[src/rtl/lib_arb_rr.sv]
// Request arbiter with a locked grant: fixed priority (MODE=0) or round-robin (MODE=1).
// A grant is held until ack; on ack the next winner loads at the same edge.
module lib_arb_rr #(
  parameter int WIDTH = 4,
  parameter int MODE  = 1,
  parameter int IDW   = $clog2(WIDTH)
) (
  input  logic             clk,
  input  logic             rstn,
  input  logic [WIDTH-1:0] req,
  input  logic             ack,
  output logic [WIDTH-1:0] gnt,
  output logic             gnt_vld,
  output logic [IDW-1:0]   gnt_id
);

  // Handshake: the holder of gnt raises ack for one cycle to release it;
  // ack is only meaningful while gnt_vld=1 and is ignored otherwise.

  typedef enum logic {IDLE = 1'b0, BUSY = 1'b1} state_t;

  state_t           state;
  logic [WIDTH-1:0] base;
  logic [IDW-1:0]   base_idx;
  logic [IDW-1:0]   rot_idx;
  logic [IDW-1:0]   start_idx;
  logic [IDW-1:0]   win_idx;
  logic [IDW-1:0]   pos;
  logic [IDW:0]     sum;
  logic             win_found;

  always_comb begin
    base_idx = '0;
    for (int i = 0; i < WIDTH; i++) begin
      if (base[i]) base_idx = base_idx | IDW'(i);
    end
  end

  // Pointer value the holder leaves behind once it acks: one past itself.
  always_comb begin
    if (int'(gnt_id) == WIDTH - 1) rot_idx = '0;
    else                           rot_idx = gnt_id + IDW'(1);
  end

  // In BUSY the search must already use the post-ack pointer so that a
  // back-to-back grant sees the updated priority.
  always_comb begin
    if (state == BUSY) start_idx = (MODE == 1) ? rot_idx : '0;
    else               start_idx = base_idx;
  end

  always_comb begin
    win_found = 1'b0;
    win_idx   = '0;
    sum       = '0;
    pos       = '0;
    for (int i = 0; i < WIDTH; i++) begin
      sum = {1'b0, start_idx} + (IDW+1)'(i);
      if (sum >= (IDW+1)'(WIDTH)) sum = sum - (IDW+1)'(WIDTH);
      pos = sum[IDW-1:0];
      if (!win_found && req[pos]) begin
        win_found = 1'b1;
        win_idx   = pos;
      end
    end
  end

  always_ff @(posedge clk or negedge rstn) begin
    if (!rstn) begin
      state   <= IDLE;
      base    <= WIDTH'(1);
      gnt     <= '0;
      gnt_vld <= 1'b0;
      gnt_id  <= '0;
    end else begin
      case (state)
        IDLE: begin
          if (win_found) begin
            state   <= BUSY;
            gnt     <= WIDTH'(1) << win_idx;
            gnt_id  <= win_idx;
            gnt_vld <= 1'b1;
          end
        end
        BUSY: begin
          if (ack) begin
            if (MODE == 1) base <= WIDTH'(1) << rot_idx;
            if (win_found) begin
              gnt     <= WIDTH'(1) << win_idx;
              gnt_id  <= win_idx;
              gnt_vld <= 1'b1;
            end else begin
              state   <= IDLE;
              gnt     <= '0;
              gnt_id  <= '0;
              gnt_vld <= 1'b0;
            end
          end
        end
        default: state <= IDLE;
      endcase
    end
  end

endmodule
[config.mk]
export PLATFORM = asap7
export DESIGN_NAME = lib_arb_rr
export DESIGN_NICKNAME = d
export VERILOG_FILES = /design/src/rtl/lib_arb_rr.sv
export SDC_FILE = /design/constraint.sdc
export NUM_CORES = 1
export LEC_CHECK = 0
export BUFFER_PORTS_ARGS = -buffer_cell BUFx4_ASAP7_75t_R
export CORE_ASPECT_RATIO = 0.9
export CORE_MARGIN = 1.5
export CORE_UTILIZATION = 50
export CORNER = BC
export CTS_BUF_LIST = BUFx8_ASAP7_75t_R
export DETAILED_ROUTE_END_ITERATION = 10
export PLACE_DENSITY = 0.76
export SKIP_CTS_REPAIR_TIMING = 1
export SYNTH_ARGS = -nofsm -noshare
export SYNTH_HDL_FRONTEND = slang
export SYNTH_SLANG_ARGS = --single-unit
[constraint.sdc]
# times in ps, capacitances in fF
create_clock -name clk -period 170 [get_ports clk]
set_clock_uncertainty 10 [all_clocks]
set_input_delay 34 -clock clk [delete_from_list [all_inputs] [get_ports clk]]
set_output_delay 34 -clock clk [all_outputs]
set_load 3 [all_outputs]
[asap7_excerpts/config.mk]
# Excerpt of asap7/config.mk
# The design's config.mk overrides what is set with ?=.
export DONT_USE_CELLS          = *x1p*_ASAP7* *xp*_ASAP7*
export DONT_USE_CELLS          += SDF* ICG*
export IO_PLACER_H             ?= M4
export IO_PLACER_V             ?= M5
export PLACE_DENSITY ?= 0.60
export MIN_ROUTING_LAYER       ?= M2
export MIN_CLK_ROUTING_LAYER   ?= M4
export MAX_ROUTING_LAYER       ?= M7
[asap7_excerpts/tech.lef]
# Excerpt of asap7/lef/asap7_tech_1x_201209.lef
LAYER M2
  TYPE ROUTING ;
  DIRECTION HORIZONTAL ;
  WIDTH 0.018 ;
  PITCH 0.045 0.036 ;
END M2
LAYER M3
  TYPE ROUTING ;
  DIRECTION VERTICAL ;
  PITCH 0.036 ;
  WIDTH 0.018 ;
END M3
LAYER M4
  TYPE ROUTING ;
  DIRECTION HORIZONTAL ;
  PITCH 0.048 ;
  WIDTH 0.024 ;
END M4
LAYER M5
  TYPE ROUTING ;
  DIRECTION VERTICAL ;
  PITCH 0.048 ;
  WIDTH 0.024 ;
END M5
LAYER M6
  TYPE ROUTING ;
  DIRECTION HORIZONTAL ;
  PITCH 0.064 ;
  WIDTH 0.032 ;
END M6
LAYER M7
  TYPE ROUTING ;
  DIRECTION VERTICAL ;
  PITCH 0.064 ;
  WIDTH 0.032 ;
  TYPE ROUTING ;
  DIRECTION VERTICAL ;
END M7
# Excerpt of asap7/lef/asap7sc7p5t_28_R_1x_220121a.lef
SITE asap7sc7p5t
  CLASS CORE ;
  SIZE 0.054 BY 0.270 ;
END asap7sc7p5t
[asap7_excerpts/setRC.tcl]
# Excerpt of asap7/setRC.tcl
# Resistance in kohm and capacitance in fF, per um of wire. Final timing uses extracted values instead.
set_layer_rc -layer M2 -resistance 4.62311E-02 -capacitance 1.84542E-01
set_layer_rc -layer M3 -resistance 3.63251E-02 -capacitance 1.53955E-01
set_layer_rc -layer M4 -resistance 2.03083E-02 -capacitance 1.89434E-01
set_layer_rc -layer M5 -resistance 1.93005E-02 -capacitance 1.71593E-01
set_layer_rc -layer M6 -resistance 1.18619E-02 -capacitance 1.76146E-01
set_layer_rc -layer M7 -resistance 1.25311E-02 -capacitance 1.47030E-01
set_wire_rc -signal -resistance 3.23151E-02 -capacitance 1.73323E-01
set_wire_rc -clock -resistance 5.13971E-02 -capacitance 1.44549E-01
[asap7_excerpts/cells.lib]
/* Parts of the Liberty data used for synthesis and timing (excerpt, values as in the source). It
   holds, for a selection of cell families, the type with the most total area after synthesis (run
   1). Some cells of the worst setup path after synthesis (run 1) are included. Delay tables are
   given for some arcs of that path, cut to the rows and columns near its slews and loads. Of an
   arc's conditions, only those that set its delay on the path are kept. All files have the units
   and conditions of the first. Other cells, attributes and tables are omitted. */
/* asap7/lib/NLDM/asap7sc7p5t_AO_RVT_FF_nldm_211120.lib.gz */
library (asap7sc7p5t_AO_RVT_FF_nldm_211120) {
  delay_model : table_lookup;
  capacitive_load_unit (1,ff);
  leakage_power_unit : "1pW";
  time_unit : "1ps";
  voltage_unit : "1V";
  nom_temperature : 0;
  nom_voltage : 0.77;
  operating_conditions (PVT_0P77V_0C) {
    process : 1;
    temperature : 0;
    voltage : 0.77;
  }
  lu_table_template (delay_template_7x7_x1) {
    variable_1 : input_net_transition;
    variable_2 : total_output_net_capacitance;
  }
  cell (AO31x2_ASAP7_75t_R) {
    area : 0.23328;
    leakage_power () {
      value : 141.733;
    }
    pin (Y) {
      direction : output;
      function : "(A1 * A2 * A3) + (B)";
      max_capacitance : 92.16;
      timing () {
        related_pin : "A1";
        timing_sense : positive_unate;
        timing_type : combinational;
        cell_rise (delay_template_7x7_x1) {
          index_1 ("20, 40");
          index_2 ("1.44, 2.88");
          values ( \
            "19.2428, 21.7983", \
            "22.7915, 25.3844" \
          );
        }
      }
    }
    pin (A1) {
      direction : input;
      capacitance : 1.23661;
    }
    pin (A2) {
      direction : input;
      capacitance : 1.15767;
    }
    pin (A3) {
      direction : input;
      capacitance : 1.1476;
    }
    pin (B) {
      direction : input;
      capacitance : 0.995971;
    }
  }
  cell (AOI22x1_ASAP7_75t_R) {
    area : 0.1458;
    pin (Y) {
      direction : output;
      function : "(!A1 * !B1) + (!A1 * !B2) + (!A2 * !B1) + (!A2 * !B2)";
      max_capacitance : 46.08;
      timing () {
        related_pin : "B1";
        timing_sense : negative_unate;
        timing_type : combinational;
        when : "(!A1 * A2 * B2)";
        cell_rise (delay_template_7x7_x1) {
          index_1 ("5, 10, 20");
          index_2 ("2.88, 5.76");
          values ( \
            "14.8912, 22.2133", \
            "16.1565, 23.4843", \
            "18.5666, 25.919" \
          );
        }
      }
    }
    pin (A1) {
      direction : input;
      capacitance : 1.19891;
    }
    pin (A2) {
      direction : input;
      capacitance : 1.33496;
    }
    pin (B1) {
      direction : input;
      capacitance : 1.10319;
    }
    pin (B2) {
      direction : input;
      capacitance : 1.24856;
    }
  }
}
/* asap7/lib/NLDM/asap7sc7p5t_INVBUF_RVT_FF_nldm_220122.lib.gz */
library (asap7sc7p5t_INVBUF_RVT_FF_nldm_211120) {
  cell (INVx1_ASAP7_75t_R) {
    area : 0.04374;
    leakage_power () {
      value : 32.6162;
    }
    pin (Y) {
      direction : output;
      function : "!A";
      max_capacitance : 46.08;
    }
    pin (A) {
      direction : input;
      capacitance : 0.683716;
    }
  }
}
/* asap7/lib/NLDM/asap7sc7p5t_SIMPLE_RVT_FF_nldm_211120.lib.gz */
library (asap7sc7p5t_SIMPLE_RVT_FF_nldm_250407) {
  lu_table_template (delay_template_7x7) {
    variable_1 : input_net_transition;
    variable_2 : total_output_net_capacitance;
  }
  cell (AND3x1_ASAP7_75t_R) {
    area : 0.08748;
    cell_leakage_power : 64.4823;
    leakage_power () {
      value : 64.4823;
    }
    pin (Y) {
      direction : output;
      function : "(A * B * C)";
      max_capacitance : 46.08;
    }
    pin (A) {
      direction : input;
      capacitance : 0.653322;
    }
    pin (B) {
      direction : input;
      capacitance : 0.612447;
    }
    pin (C) {
      direction : input;
      capacitance : 0.645417;
    }
  }
  cell (AND3x2_ASAP7_75t_R) {
    area : 0.10206;
    pin (Y) {
      direction : output;
      function : "(A * B * C)";
      max_capacitance : 92.16;
      timing () {
        related_pin : "C";
        timing_sense : positive_unate;
        timing_type : combinational;
        cell_fall (delay_template_7x7) {
          index_1 ("20, 40, 80");
          index_2 ("1.44, 2.88, 5.76");
          values ( \
            "18.0464, 20.1897, 23.9197", \
            "22.7813, 25.0381, 28.8488", \
            "29.2382, 31.6785, 35.6239" \
          );
        }
      }
    }
    pin (A) {
      direction : input;
      capacitance : 0.654126;
    }
    pin (B) {
      direction : input;
      capacitance : 0.612335;
    }
    pin (C) {
      direction : input;
      capacitance : 0.645518;
    }
  }
  cell (OR2x2_ASAP7_75t_R) {
    area : 0.08748;
    pin (Y) {
      direction : output;
      function : "(A) + (B)";
      max_capacitance : 92.16;
      timing () {
        related_pin : "A";
        timing_sense : positive_unate;
        timing_type : combinational;
        cell_fall (delay_template_7x7) {
          index_1 ("5, 10, 20");
          index_2 ("1.44, 2.88");
          values ( \
            "16.6202, 19.0773", \
            "17.8061, 20.2612", \
            "20.041, 22.4971" \
          );
        }
      }
    }
    pin (A) {
      direction : input;
      capacitance : 0.574119;
    }
    pin (B) {
      direction : input;
      capacitance : 0.572042;
    }
  }
  cell (OR3x1_ASAP7_75t_R) {
    area : 0.08748;
    pin (Y) {
      direction : output;
      function : "(A) + (B) + (C)";
      max_capacitance : 46.08;
      timing () {
        related_pin : "C";
        timing_sense : positive_unate;
        timing_type : combinational;
        cell_fall (delay_template_7x7) {
          index_1 ("5, 10, 20");
          index_2 ("1.44, 2.88");
          values ( \
            "22.3152, 26.5745", \
            "23.1986, 27.4568", \
            "24.8895, 29.1497" \
          );
        }
      }
    }
    pin (A) {
      direction : input;
      capacitance : 0.653695;
    }
    pin (B) {
      direction : input;
      capacitance : 0.613187;
    }
    pin (C) {
      direction : input;
      capacitance : 0.646268;
    }
  }
}
/* asap7/lib/NLDM/asap7sc7p5t_SEQ_RVT_FF_nldm_220123.lib */
library (asap7sc7p5t_SEQ_RVT_FF_nldm_220123) {
  lu_table_template (delay_template_7x7) {
    variable_1 : input_net_transition;
    variable_2 : total_output_net_capacitance;
  }
  cell (DFFASRHQNx1_ASAP7_75t_R) {
    area : 0.37908;
    leakage_power () {
      value : 190.671;
    }
    pin (QN) {
      direction : output;
      function : "IQN";
      max_capacitance : 46.08;
      timing () {
        related_pin : "CLK";
        timing_sense : non_unate;
        timing_type : rising_edge;
        cell_fall (delay_template_7x7) {
          index_1 ("5, 10");
          index_2 ("1.44, 2.88, 5.76, 11.52");
          values ( \
            "40.4407, 46.7566, 56.3899, 71.9257", \
            "41.9779, 48.2945, 57.9249, 73.4601" \
          );
        }
      }
    }
    pin (CLK) {
      direction : input;
      capacitance : 0.503152;
    }
    pin (D) {
      direction : input;
      capacitance : 0.623429;
    }
    pin (RESETN) {
      direction : input;
      capacitance : 0.802909;
    }
    pin (SETN) {
      direction : input;
      capacitance : 1.16446;
    }
    ff (IQN,IQNN) {
      clear : "!SETN";
      clocked_on : "CLK";
      next_state : "!D";
      preset : "!RESETN";
    }
  }
}
# ---- The excerpt's cells in the synthesized netlist (run 1)
# cell_type n area_um2
set synth_cells_by_type {}
lappend synth_cells_by_type {DFFASRHQNx1 11 4.170}
lappend synth_cells_by_type {AO31x2 4 0.933}
lappend synth_cells_by_type {AND3x1 7 0.612}
lappend synth_cells_by_type {INVx1 13 0.569}
lappend synth_cells_by_type {AOI22x1 3 0.437}
lappend synth_cells_by_type {OR3x1 3 0.262}
lappend synth_cells_by_type {AND3x2 2 0.204}
lappend synth_cells_by_type {OR2x2 1 0.087}
lappend synth_cells_by_type {{other types (17)} 30 3.164}
lappend synth_cells_by_type {{all cells} 74 10.439}

# ---- Cell delays on the worst setup path before layout (run 1)
# Ideal clock, no wire load.
dict set report synth_path_start {
  path_kind {register to register}
  launch_clock_arrival_ps 0.0
}
# cell_type pins edges input_slew_ps load_cap_fF arc_delay_ps
set synth_path_arcs {}
lappend synth_path_arcs {DFFASRHQNx1 {CLK to QN} {rise to fall} 0.0 4.85 51.8}
lappend synth_path_arcs {AND3x2 {C to Y} {fall to fall} 36.1 1.81 22.4}
lappend synth_path_arcs {OR2x2 {A to Y} {fall to fall} 8.3 1.28 17.1}
lappend synth_path_arcs {OR3x1 {C to Y} {fall to fall} 7.8 1.71 23.6}
lappend synth_path_arcs {AOI22x1 {B1 to Y} {fall to rise} 13.5 3.06 17.5}
lappend synth_path_arcs {AO31x2 {A1 to Y} {rise to rise} 26.4 0.62 18.9}
dict set report synth_path_end {
  arrival_time_ps 151.3
  required_time_ps 145.3
  slack_ps -6.1
}

==> flow_summary.yaml, run 1 <==
status:
  status: "complete, but fails checks"
  violations: "setup timing"
floorplan:
  initial_utilization_pct: 54.24
  die_y_um: 7.334
  dieWidth_um: 7.816
  core_area_um2: 19.25
  floorplan.die_area_um2: 57.32
  row_cnt: 15
  boundaryPins: 14
min_path:
  min_path_type: "input port to async pin"
power_and_ir_drop:
  p_per_area_nw_per_um2: 45260
  p_leak_uw: 0.007517
  vdd.ir_drop.worst_uv: 18590
final_layout:
  drive_gt1_share_pct: 43.12
  fin_cells: 139
  num-nets-final: 117
  area.growth.synth_to_final_pct: 38.69
  antenna_cells_inserted: 0
sta:
  setup_total_negative_slack_ps: -58.20
  setup_viol: 9
  timing_worst_slew_pin_value_ps: 54.58
  maxSlewViolCount: 0
  timing.fmax_ghz: 5.543
  layout_worst_path_cycle_share_pct: 106.1
  maxSlewHeadroom_pct: 82.94
  finalWorstPathRequiredPeriod_ps: 180.4
  hold_viol_final: 0
  grt_setup_unrepaired: "true"
  finalWorstSetupSlack_ps: -10.39
critical_path:
  max_stage_delay_ps: 54
  worst-r2r-setup-slack_ps: -10
  worst_setup_ep_type: "flip-flop"
  path_cells: "AND3x2 -> OR2x2 -> OR3x1 -> AOI22x1 -> AO31x2"
  worst-path-buf-inv: 0
  worst_setup_path_start_kind: "flip-flop"
  timing.critical_path.slowest_stage_cell: "DFFASRHQNx1_ASAP7_75t_R"
  crit_arrival_ps: 189
  worst_ep_required_time_ps: 179
  gate_family_responsible_for_the_most_delay_along_the_worst_path: "simple AND/OR/NAND/NOR gates"
  crit_type: "flip-flop to flip-flop"
  critPathMaxFanout: 5
cts:
  cts.htree.levels: 1
  cts_root_buffer: "BUFx8_ASAP7_75t_R"
  clock-sinks: 11
  clock_latency_ps: 32
  cts_tree: "built"
  maximum_clock_path_buffer_count: 2
  cts_inserted_buffers: 3
  cts.reportedPaths.clkPinSlew_ps: 8
yosys:
  area_of_the_mapped_netlist_um2: 10.44
  synth.largest_area_cell: "DFFASRHQNx1_ASAP7_75t_R"
  synth_cells: 74
  synthDistinctLibCells: 25
  synth.area.top_cells: "DFFASRHQNx1_ASAP7_75t_R, AO31x2_ASAP7_75t_R, AND3x1_ASAP7_75t_R"
  synth_seq_cells: 11
  ys_warn_count: 1
  yosysSeqAreaShare_pct: 39.94
  post_synth.cell_area_avg_um2: 0.1411
  synth_largest_type_area_fraction_pct: 39.94
routing:
  totalWireLength_um: 189
  detail_route.first_pass.iterations: 2
  post-route-drc-count: 0
  antenna_left: 0
  drt-vias-per-instance: 5.353
  route.vias.total: 744
  wl_cell_um: 1.360
  detail_route.iter0.violations: 3
place:
  placed_cells: 133
  portBuffers: 13
  finalWeightedCongestion: 0.4854
  hpwlAfterDp_um: 160.5
global_route:
  first_global_vias: 730
  grt_max_degree: 12
  grtUsageTotal_pct: 4.490
  grt.overflow.total: 0
  global_route_wire_length_before_repair_um: 318
job:
  cap_viol_max_count: 0
[layout make-up]
class / count / area, um^2
inverter: 14 / 0.6415
clock buffer: 3 / 0.5249
fill: 93 / 4.768
tap: 30 / 0.8748
sequential: 11 / 4.170
clock inverter: 1 / 0.04374
multi-input combinational: 47 / 5.628
tie: 11 / 0.4811
timing repair buffer: 22 / 2.114
[cells in the mapped netlist]
| master | n |
|---|---|
| AO22x1_ASAP7_75t_R | 1 |
| DFFASRHQNx1_ASAP7_75t_R | 11 |
| AO22x2_ASAP7_75t_R | 1 |
| NAND2x1_ASAP7_75t_R | 2 |
| AOI21x1_ASAP7_75t_R | 1 |
| AO21x2_ASAP7_75t_R | 1 |
| NOR2x1_ASAP7_75t_R | 1 |
| XNOR2x1_ASAP7_75t_R | 1 |
| AO21x1_ASAP7_75t_R | 4 |
| AND2x2_ASAP7_75t_R | 4 |
| INVx1_ASAP7_75t_R | 13 |
| AND3x2_ASAP7_75t_R | 2 |
| TIEHIx1_ASAP7_75t_R | 1 |
| OR3x1_ASAP7_75t_R | 3 |
| OR4x1_ASAP7_75t_R | 1 |
| OR3x2_ASAP7_75t_R | 2 |
| INVx2_ASAP7_75t_R | 1 |
| AO31x2_ASAP7_75t_R | 4 |
| OAI21x1_ASAP7_75t_R | 3 |
| OR2x2_ASAP7_75t_R | 1 |
| AOI22x1_ASAP7_75t_R | 3 |
| OA21x2_ASAP7_75t_R | 4 |
| NOR3x2_ASAP7_75t_R | 1 |
| AND3x1_ASAP7_75t_R | 7 |
| BUFx2_ASAP7_75t_R | 1 |
[sequential cells by signal, summed over array words and instances, names as in the netlist]
signal / flops
base: 3
gnt: 4
gnt_id: 2
gnt_vld: 1
state: 1
[stage by stage]
| stage | util, % | area (um^2) | hold WS, ps | setup slack [ps] | power (uW) |
|---|---|---|---|---|---|
| detailed placement | 71.29 | 13.72 | 33.62 | -9.308 | 540.9 |
| finish | 75.23 | 14.48 | 4.712 | -10.39 | 655.3 |
| global placement | 71.29 | 13.72 | 33.41 | -8.785 | 537.6 |
| global route | 75.23 | 14.48 | 5.108 | -14.47 | 677.0 |
| floorplan | - | 10.98 | 7.097 | -3.872 | 439.0 |
| CTS | 74.24 | 14.29 | -6.809 | -10.68 | 656.2 |
[report_power, final]
| group | switching [uW] | total (uW) | internal, uW |
|---|---|---|---|
| clock network | 34.2 | 115 | 80.9 |
| registers | 27.8 | 174 | 146 |
| logic | 174 | 367 | 192 |
| total | 236 | 655 | 419 |
[path summary, 6_finish.rpt]
| check | endpoint | cells past startpoint | startpoint |
|---|---|---|---|
| worst min register to register | gnt_vld$_DFFE_PN0P_ | 2 | gnt_vld$_DFFE_PN0P_ |
| worst min-delay path | gnt[1]$_DFFE_PN0P_ | 2 | rstn |
| worst max-delay path | gnt[2]$_DFFE_PN0P_ | 5 | state$_DFF_PN0_ |
| max in group asynchronous | base[3]$_DFFE_PN0P_ | 2 | rstn |
| min in group clk | state$_DFF_PN0_ | 3 | ack |
| worst max register to register | gnt[2]$_DFFE_PN0P_ | 5 | state$_DFF_PN0_ |
[per-layer routing]
layer  share of wire [%]  wire length, um  GRT usage (%)
M6                     0                0              0
M7                     0                0              0
M3                    52               98          9.595
M4                   9.0               17          2.651
M2                    37               69          8.627
M5                   2.1                4         0.9153
[kinds of logic after synthesis]
logic type | synth area share (%)
xor+xnor | 1.676
compound gates | 28.49
flops | 39.94
buf+inv | 6.704
other cells | 0.4190
simple gates | 22.77
[layout by cell type, fill, tap and decap left out, types with 2 or more instances in the layout]
master	n
AND2x2_ASAP7_75t_R	4
AND3x1_ASAP7_75t_R	7
AO21x1_ASAP7_75t_R	4
AO31x2_ASAP7_75t_R	4
AOI22x1_ASAP7_75t_R	3
BUFx3_ASAP7_75t_R	8
BUFx4_ASAP7_75t_R	12
BUFx8_ASAP7_75t_R	3
DFFASRHQNx1_ASAP7_75t_R	11
INVx1_ASAP7_75t_R	13
INVx2_ASAP7_75t_R	2
NAND2x1_ASAP7_75t_R	2
OA21x2_ASAP7_75t_R	4
OAI21x1_ASAP7_75t_R	3
OR3x1_ASAP7_75t_R	3
OR3x2_ASAP7_75t_R	2
TIEHIx1_ASAP7_75t_R	11
No activity file was read; power rests on OpenSTA's default activity.
==> inputs of run 2 (changes only) <==
--- a/config.mk
+++ b/config.mk
@@ -12,8 +12,8 @@
 export CORNER = BC
 export CTS_BUF_LIST = BUFx8_ASAP7_75t_R
 export DETAILED_ROUTE_END_ITERATION = 10
-export PLACE_DENSITY = 0.76
-export SKIP_CTS_REPAIR_TIMING = 1
+export HOLD_SLACK_MARGIN = 2.0
+export PLACE_DENSITY_LB_ADDON = 0.05
 export SYNTH_ARGS = -nofsm -noshare
 export SYNTH_HDL_FRONTEND = slang
 export SYNTH_SLANG_ARGS = --single-unit
==> run 2 against run 1 <==
The run still ends with setup timing unresolved. Combinational power grew 5%. Final cell count up 0.72%. Sequential cell count unchanged. Die area unchanged. Global-route usage increased by 0.19 points. Via count is 6.3% higher. Register-to-register slack is essentially flat. Critical path type unchanged. Largest cell class unchanged.
==> flow_summary.yaml, run 2 (same netlist as run 1, synthesis figures left out) <==
sta:
  hold_viol_final: 0
  timing_worst_slew_pin_value_ps: 53.25
  maxSlewViolCount: 0
  maxSlewHeadroom_pct: 83.36
  setup_viol: 9
  finalWorstPathRequiredPeriod_ps: 181.0
  timing.fmax_ghz: 5.525
  setup_total_negative_slack_ps: -57.97
  finalWorstSetupSlack_ps: -11.00
  layout_worst_path_cycle_share_pct: 106.5
  grt_setup_unrepaired: "true"
global_route:
  top_usage_layer_grt: "M3"
  use_m4_pct: 2.504
  grt.overflow.total: 0
  grtUsageTotal_pct: 4.683
  m3_usage_pct: 10.11
  grt_max_degree: 12
  global_route_m2_usage_pct: 8.693
  global_route_wire_length_before_repair_um: 333
  first_global_vias: 769
final_layout:
  post-route-util_pct: 76.06
  num-nets-final: 118
  largest-register: "gnt"
  final.fill_count: 105
  highest_count_cells_in_the_layout_ignoring_fill_and_taps: "INVx1_ASAP7_75t_R, DFFASRHQNx1_ASAP7_75t_R, TIEHIx1_ASAP7_75t_R, BUFx4_ASAP7_75t_R, BUFx3_ASAP7_75t_R"
  area.growth.synth_to_final_pct: 40.23
  largest_register_ffs: 4
  drive_gt1_share_pct: 44.55
  antenna_cells_inserted: 0
  layout_top_registers: "gnt x4, base x3, gnt_id x2"
  most_common_cell_after_layout_fill_and_taps_aside: "INVx1_ASAP7_75t_R"
power_and_ir_drop:
  power.total_uw: 673.4
  p_leak_uw: 0.007671
  p_per_area_nw_per_um2: 46000
  vdd.ir_drop.worst_uv: 20230
critical_path:
  critPathMaxFanout: 5
  r2r_cells: 5
  worst_ep_required_time_ps: 178
  cp-startpoint: "state$_DFF_PN0_"
  regToRegEndpoint: "gnt[2]$_DFFE_PN0P_"
  regToRegStartpoint: "state$_DFF_PN0_"
  worst-r2r-setup-slack_ps: -11
  crit_type: "flip-flop to flip-flop"
  critical_path.endpoint: "gnt[2]$_DFFE_PN0P_"
  crit_arrival_ps: 190
  worst_setup_ep_type: "flip-flop"
  worst_setup_path_start_kind: "flip-flop"
min_path:
  min_path_type: "input port to async pin"
floorplan:
  floorplan.die_area_um2: 57.32
  dieWidth_um: 7.816
  die_y_um: 7.334
  row_cnt: 15
  initial_utilization_pct: 54.24
  boundaryPins: 14
  core_area_um2: 19.25
place:
  portBuffers: 13
  finalWeightedCongestion: 0.4744
  hpwlAfterDp_um: 164.2
routing:
  wl_cell_um: 1.443
  dr_wl_m3_um: 111
  route.vias.total: 791
  routed-wl-m4_um: 15
  post-route-drc-count: 0
  routed_length_on_m2_um: 69
  detail_route.iter0.violations: 20
  totalWireLength_um: 202
  drt-vias-per-instance: 5.650
  detail_route.first_pass.iterations: 2
  antenna_left: 0
cts:
  cts.reportedPaths.clkPinSlew_ps: 8
  cts.htree.levels: 1
  cts_tree: "built"
  maximum_clock_path_buffer_count: 2
  clock_latency_ps: 32
  clock-sinks: 11
  cts_root_buffer: "BUFx8_ASAP7_75t_R"
  cts_inserted_buffers: 3
status:
  status: "complete, but fails checks"
  violations: "setup timing"
job:
  cap_viol_max_count: 0
## run 2: cell count changes in the layout (fill, tap and decap cells not counted), sizes merged
cell	change
BUF	+1
## run 2: worst min path at each step
stage | from | to | slack [ps]
floorplan | rstn | base[1]$_DFFE_PN0P_ | 7
global placement | rstn | gnt[3]$_DFFE_PN0P_ | 34
detailed placement | rstn | gnt_vld$_DFFE_PN0P_ | 33
CTS | rstn | gnt[3]$_DFFE_PN0P_ | 5
global route | rstn | gnt[1]$_DFFE_PN0P_ | 5
finish | rstn | gnt[1]$_DFFE_PN0P_ | 4
## run 2: timing repair
action	in CTS	in global routing
hold buffers	1	0
hold endpoints to repair	11	0
pin swaps	1	4
gates cloned	0	0
resized for setup	2	4
setup buffers	1	1
setup endpoints to repair	10	9
## run 2: layout make-up
class                           count  area [um^2]  area share, %
Sequential cell                    11        4.170          28.49
Timing Repair Buffer               23        2.245          15.34
Clock inverter                      1      0.04374         0.2988
Tie cell                           11       0.4811          3.287
Multi-Input combinational cell     47        5.628          38.45
Inverter                           14       0.6707          4.582
Tap cell                           30       0.8748          5.976
Clock buffer                        3       0.5249          3.586
## run 2: stage by stage
stage | cells | area (um^2) | setup WS [ps] | hold slack [ps]
after floorplan | 84 | 10.98 | -3.872 | 7.097
after global placement | 133 | 13.72 | -8.276 | 33.60
after detailed placement | 133 | 13.72 | -9.037 | 33.42
after CTS | 139 | 14.48 | -10.18 | 4.624
after global routing | 140 | 14.64 | -13.77 | 4.575
final | 140 | 14.64 | -11.00 | 4.152
## run 2: layer usage
layer	part of all wire, %	vias up
M7	0	-
M1	-	312
M6	0	0
M5	3.5	0
M2	34	431
M4	7.4	12
M3	55	36
## run 2: report_power, final
| group | switching, uW | leakage (uW) | internal, uW |
|---|---|---|---|
| Clock | 34.6 | 0.000473 | 80.9 |
| Sequential | 28.0 | 0.00126 | 146 |
| Combinational | 181 | 0.00594 | 203 |
| Total | 244 | 0.00767 | 429 |
## run 2: worst max-delay path, cell delays in order, from the launching register on
cell,delay [ps]
DFFASRHQNx1_ASAP7_75t_R,54
AND3x2_ASAP7_75t_R,22
OR2x2_ASAP7_75t_R,18
OR3x1_ASAP7_75t_R,23
AOI22x1_ASAP7_75t_R,19
AO31x2_ASAP7_75t_R,20
==> inputs of run 3 (changes only) <==
==> constraint.sdc (replaced) <==
# times in ps, capacitances in fF
create_clock -name clk -period 180 [get_ports clk]
set_clock_uncertainty 10 [all_clocks]
set_input_delay 36 -clock clk [delete_from_list [all_inputs] [get_ports clk]]
set_output_delay 36 -clock clk [all_outputs]
set_load 3 [all_outputs]
==> run 3 against run 2 <==
The run still ends with setup timing unresolved. Power is 10% lower. Critical path type unchanged. Die area stayed put. Sequential power is 5% lower. Setup slack better by 10 ps. Core utilization is 3.2 points lower.
==> flow_summary.yaml, run 3 (same netlist as run 1, synthesis figures left out) <==
final_layout:
  largest_register_ffs: 4
  final_design_area_no_fill_um2: 14.03
  antenna_cells_inserted: 0
  largest-register: "gnt"
  drive_gt1_share_pct: 40.38
  highest_count_cells_in_the_layout_ignoring_fill_and_taps: "INVx1_ASAP7_75t_R, BUFx4_ASAP7_75t_R, DFFASRHQNx1_ASAP7_75t_R, TIEHIx1_ASAP7_75t_R, AND3x1_ASAP7_75t_R"
  area.growth.synth_to_final_pct: 34.36
  regArea_um2: 4.170
  fin_cells: 134
  layout_top_registers: "gnt x4, base x3, gnt_id x2"
  num-nets-final: 112
  area_used_by_multi_input_combinational_logic_um2: 5.628
  final.fill_count: 99
floorplan:
  boundaryPins: 14
  row_cnt: 15
  dieWidth_um: 7.816
  initial_utilization_pct: 54.24
  die_y_um: 7.334
  core_area_um2: 19.25
  floorplan.die_area_um2: 57.32
global_route:
  grt_max_degree: 12
  first_global_vias: 735
  grtUsageTotal_pct: 4.388
  global_route_wire_length_before_repair_um: 314
  grt.overflow.total: 0
critical_path:
  r2r_cells: 5
  path_cells: "AND3x2 -> OR2x2 -> OR3x1 -> AOI22x1 -> AO31x2"
  worst_setup_ep_type: "flip-flop"
  regToRegEndpoint: "gnt[3]$_DFFE_PN0P_"
  max_stage_delay_ps: 54
  timing.critical_path.slowest_stage_cell: "DFFASRHQNx1_ASAP7_75t_R"
  crit_arrival_ps: 189
  worst_ep_required_time_ps: 189
  regToRegStartpoint: "state$_DFF_PN0_"
  crit_type: "flip-flop to flip-flop"
  worst_setup_path_start_kind: "flip-flop"
  critPathMaxFanout: 5
  cp-startpoint: "state$_DFF_PN0_"
  worst-r2r-setup-slack_ps: -0.6
routing:
  detail_route.first_pass.iterations: 2
  wl_cell_um: 1.455
  drt-vias-per-instance: 5.716
  route.vias.total: 766
  antenna_left: 0
  detail_route.iter0.violations: 19
  totalWireLength_um: 195
  post-route-drc-count: 0
sta:
  hold_viol_final: 0
  grt_setup_unrepaired: "true"
  finalWorstPathRequiredPeriod_ps: 180.6
  maxSlewHeadroom_pct: 82.98
  maxSlewViolCount: 0
  timing_worst_slew_pin_value_ps: 54.46
  hold_slack_ps: 6.125
  finalWorstSetupSlack_ps: -0.6218
  timing.fmax_ghz: 5.536
  layout_worst_path_cycle_share_pct: 100.3
  setup_viol: 1
  setup_total_negative_slack_ps: -0.6218
cts:
  clock-sinks: 11
  clock_latency_ps: 32
  cts.htree.levels: 1
  cts_tree: "built"
  cts_inserted_buffers: 3
  cts_root_buffer: "BUFx8_ASAP7_75t_R"
  maximum_clock_path_buffer_count: 2
  cts.reportedPaths.clkPinSlew_ps: 9
  postCtsSetupBuffers: 0
place:
  placed_cells: 129
  hpwlAfterDp_um: 157
  finalWeightedCongestion: 0.5120
  portBuffers: 13
  postPlaceCellArea_um2: 13.27
min_path:
  min_path_type: "input port to async pin"
power_and_ir_drop:
  vdd.ir_drop.worst_uv: 12460
  power.total_uw: 604.8
  p_per_area_nw_per_um2: 43120
  p_leak_uw: 0.007026
status:
  violations: "setup timing"
  status: "complete, but fails checks"
job:
  cap_viol_max_count: 0
run 3: worst max-delay path by stage:
stage / to / slack [ps] / depth (start not counted)
global route: gnt[3]$_DFFE_PN0P_ / -4 / 5
CTS: gnt[3]$_DFFE_PN0P_ / 0.4 / 5
floorplan: gnt[2]$_DFFE_PN0P_ / 4 / 5
detailed placement: gnt[2]$_DFFE_PN0P_ / -1 / 5
finish: gnt[3]$_DFFE_PN0P_ / -0.6 / 5
global placement: gnt[3]$_DFFE_PN0P_ / -0.5 / 5
run 3: final cells by class:
| cell class | count | share of cell area (%) |
|---|---|---|
| inverter | 14 | 4.574 |
| clock buffer | 3 | 3.742 |
| tap | 30 | 6.237 |
| multi-input combinational | 47 | 40.12 |
| tie | 11 | 3.430 |
| timing repair buffer | 17 | 11.85 |
| clock inverter | 1 | 0.3118 |
| sequential | 11 | 29.73 |
run 3: critical path: cells and delay by family, from the launching register on:
family	cells	cell delay (ps)
compound gates	2	36
flops	1	54
simple gates	3	65
run 3: metrics by stage:
stage	utilization (%)	worst slack, ps
floorplan	-	3.916
global placement	68.94	-0.4534
detailed placement	68.94	-1.016
CTS	72.88	0.4165
global route	72.88	-4.140
finish	72.88	-0.6218
run 3: repair_timing:
| item | CTS | global route |
|---|---|---|
| gates resized for setup | 2 | 0 |
| pin swaps | 7 | 2 |
| setup endpoints to repair | 3 | 7 |
| endpoints found under the hold margin | 11 | 0 |
| hold buffers | 1 | 0 |
run 3: report_power, final:
group	switching [uW]	total [uW]	internal [uW]
Combinational	159	328	169
Clock	34.4	111	76.5
Sequential	28.5	166	138
run 3: metal layers:
layer	vias up	routed length [um]	track usage [%]	part of all wire, %
M5	0	9	2.136	4.6
M3	35	98	9.366	50
M1	299	-	-	-
M6	0	0	0	0
M7	-	0	0	0
M2	421	72	8.246	37
M4	11	14	1.620	7.2
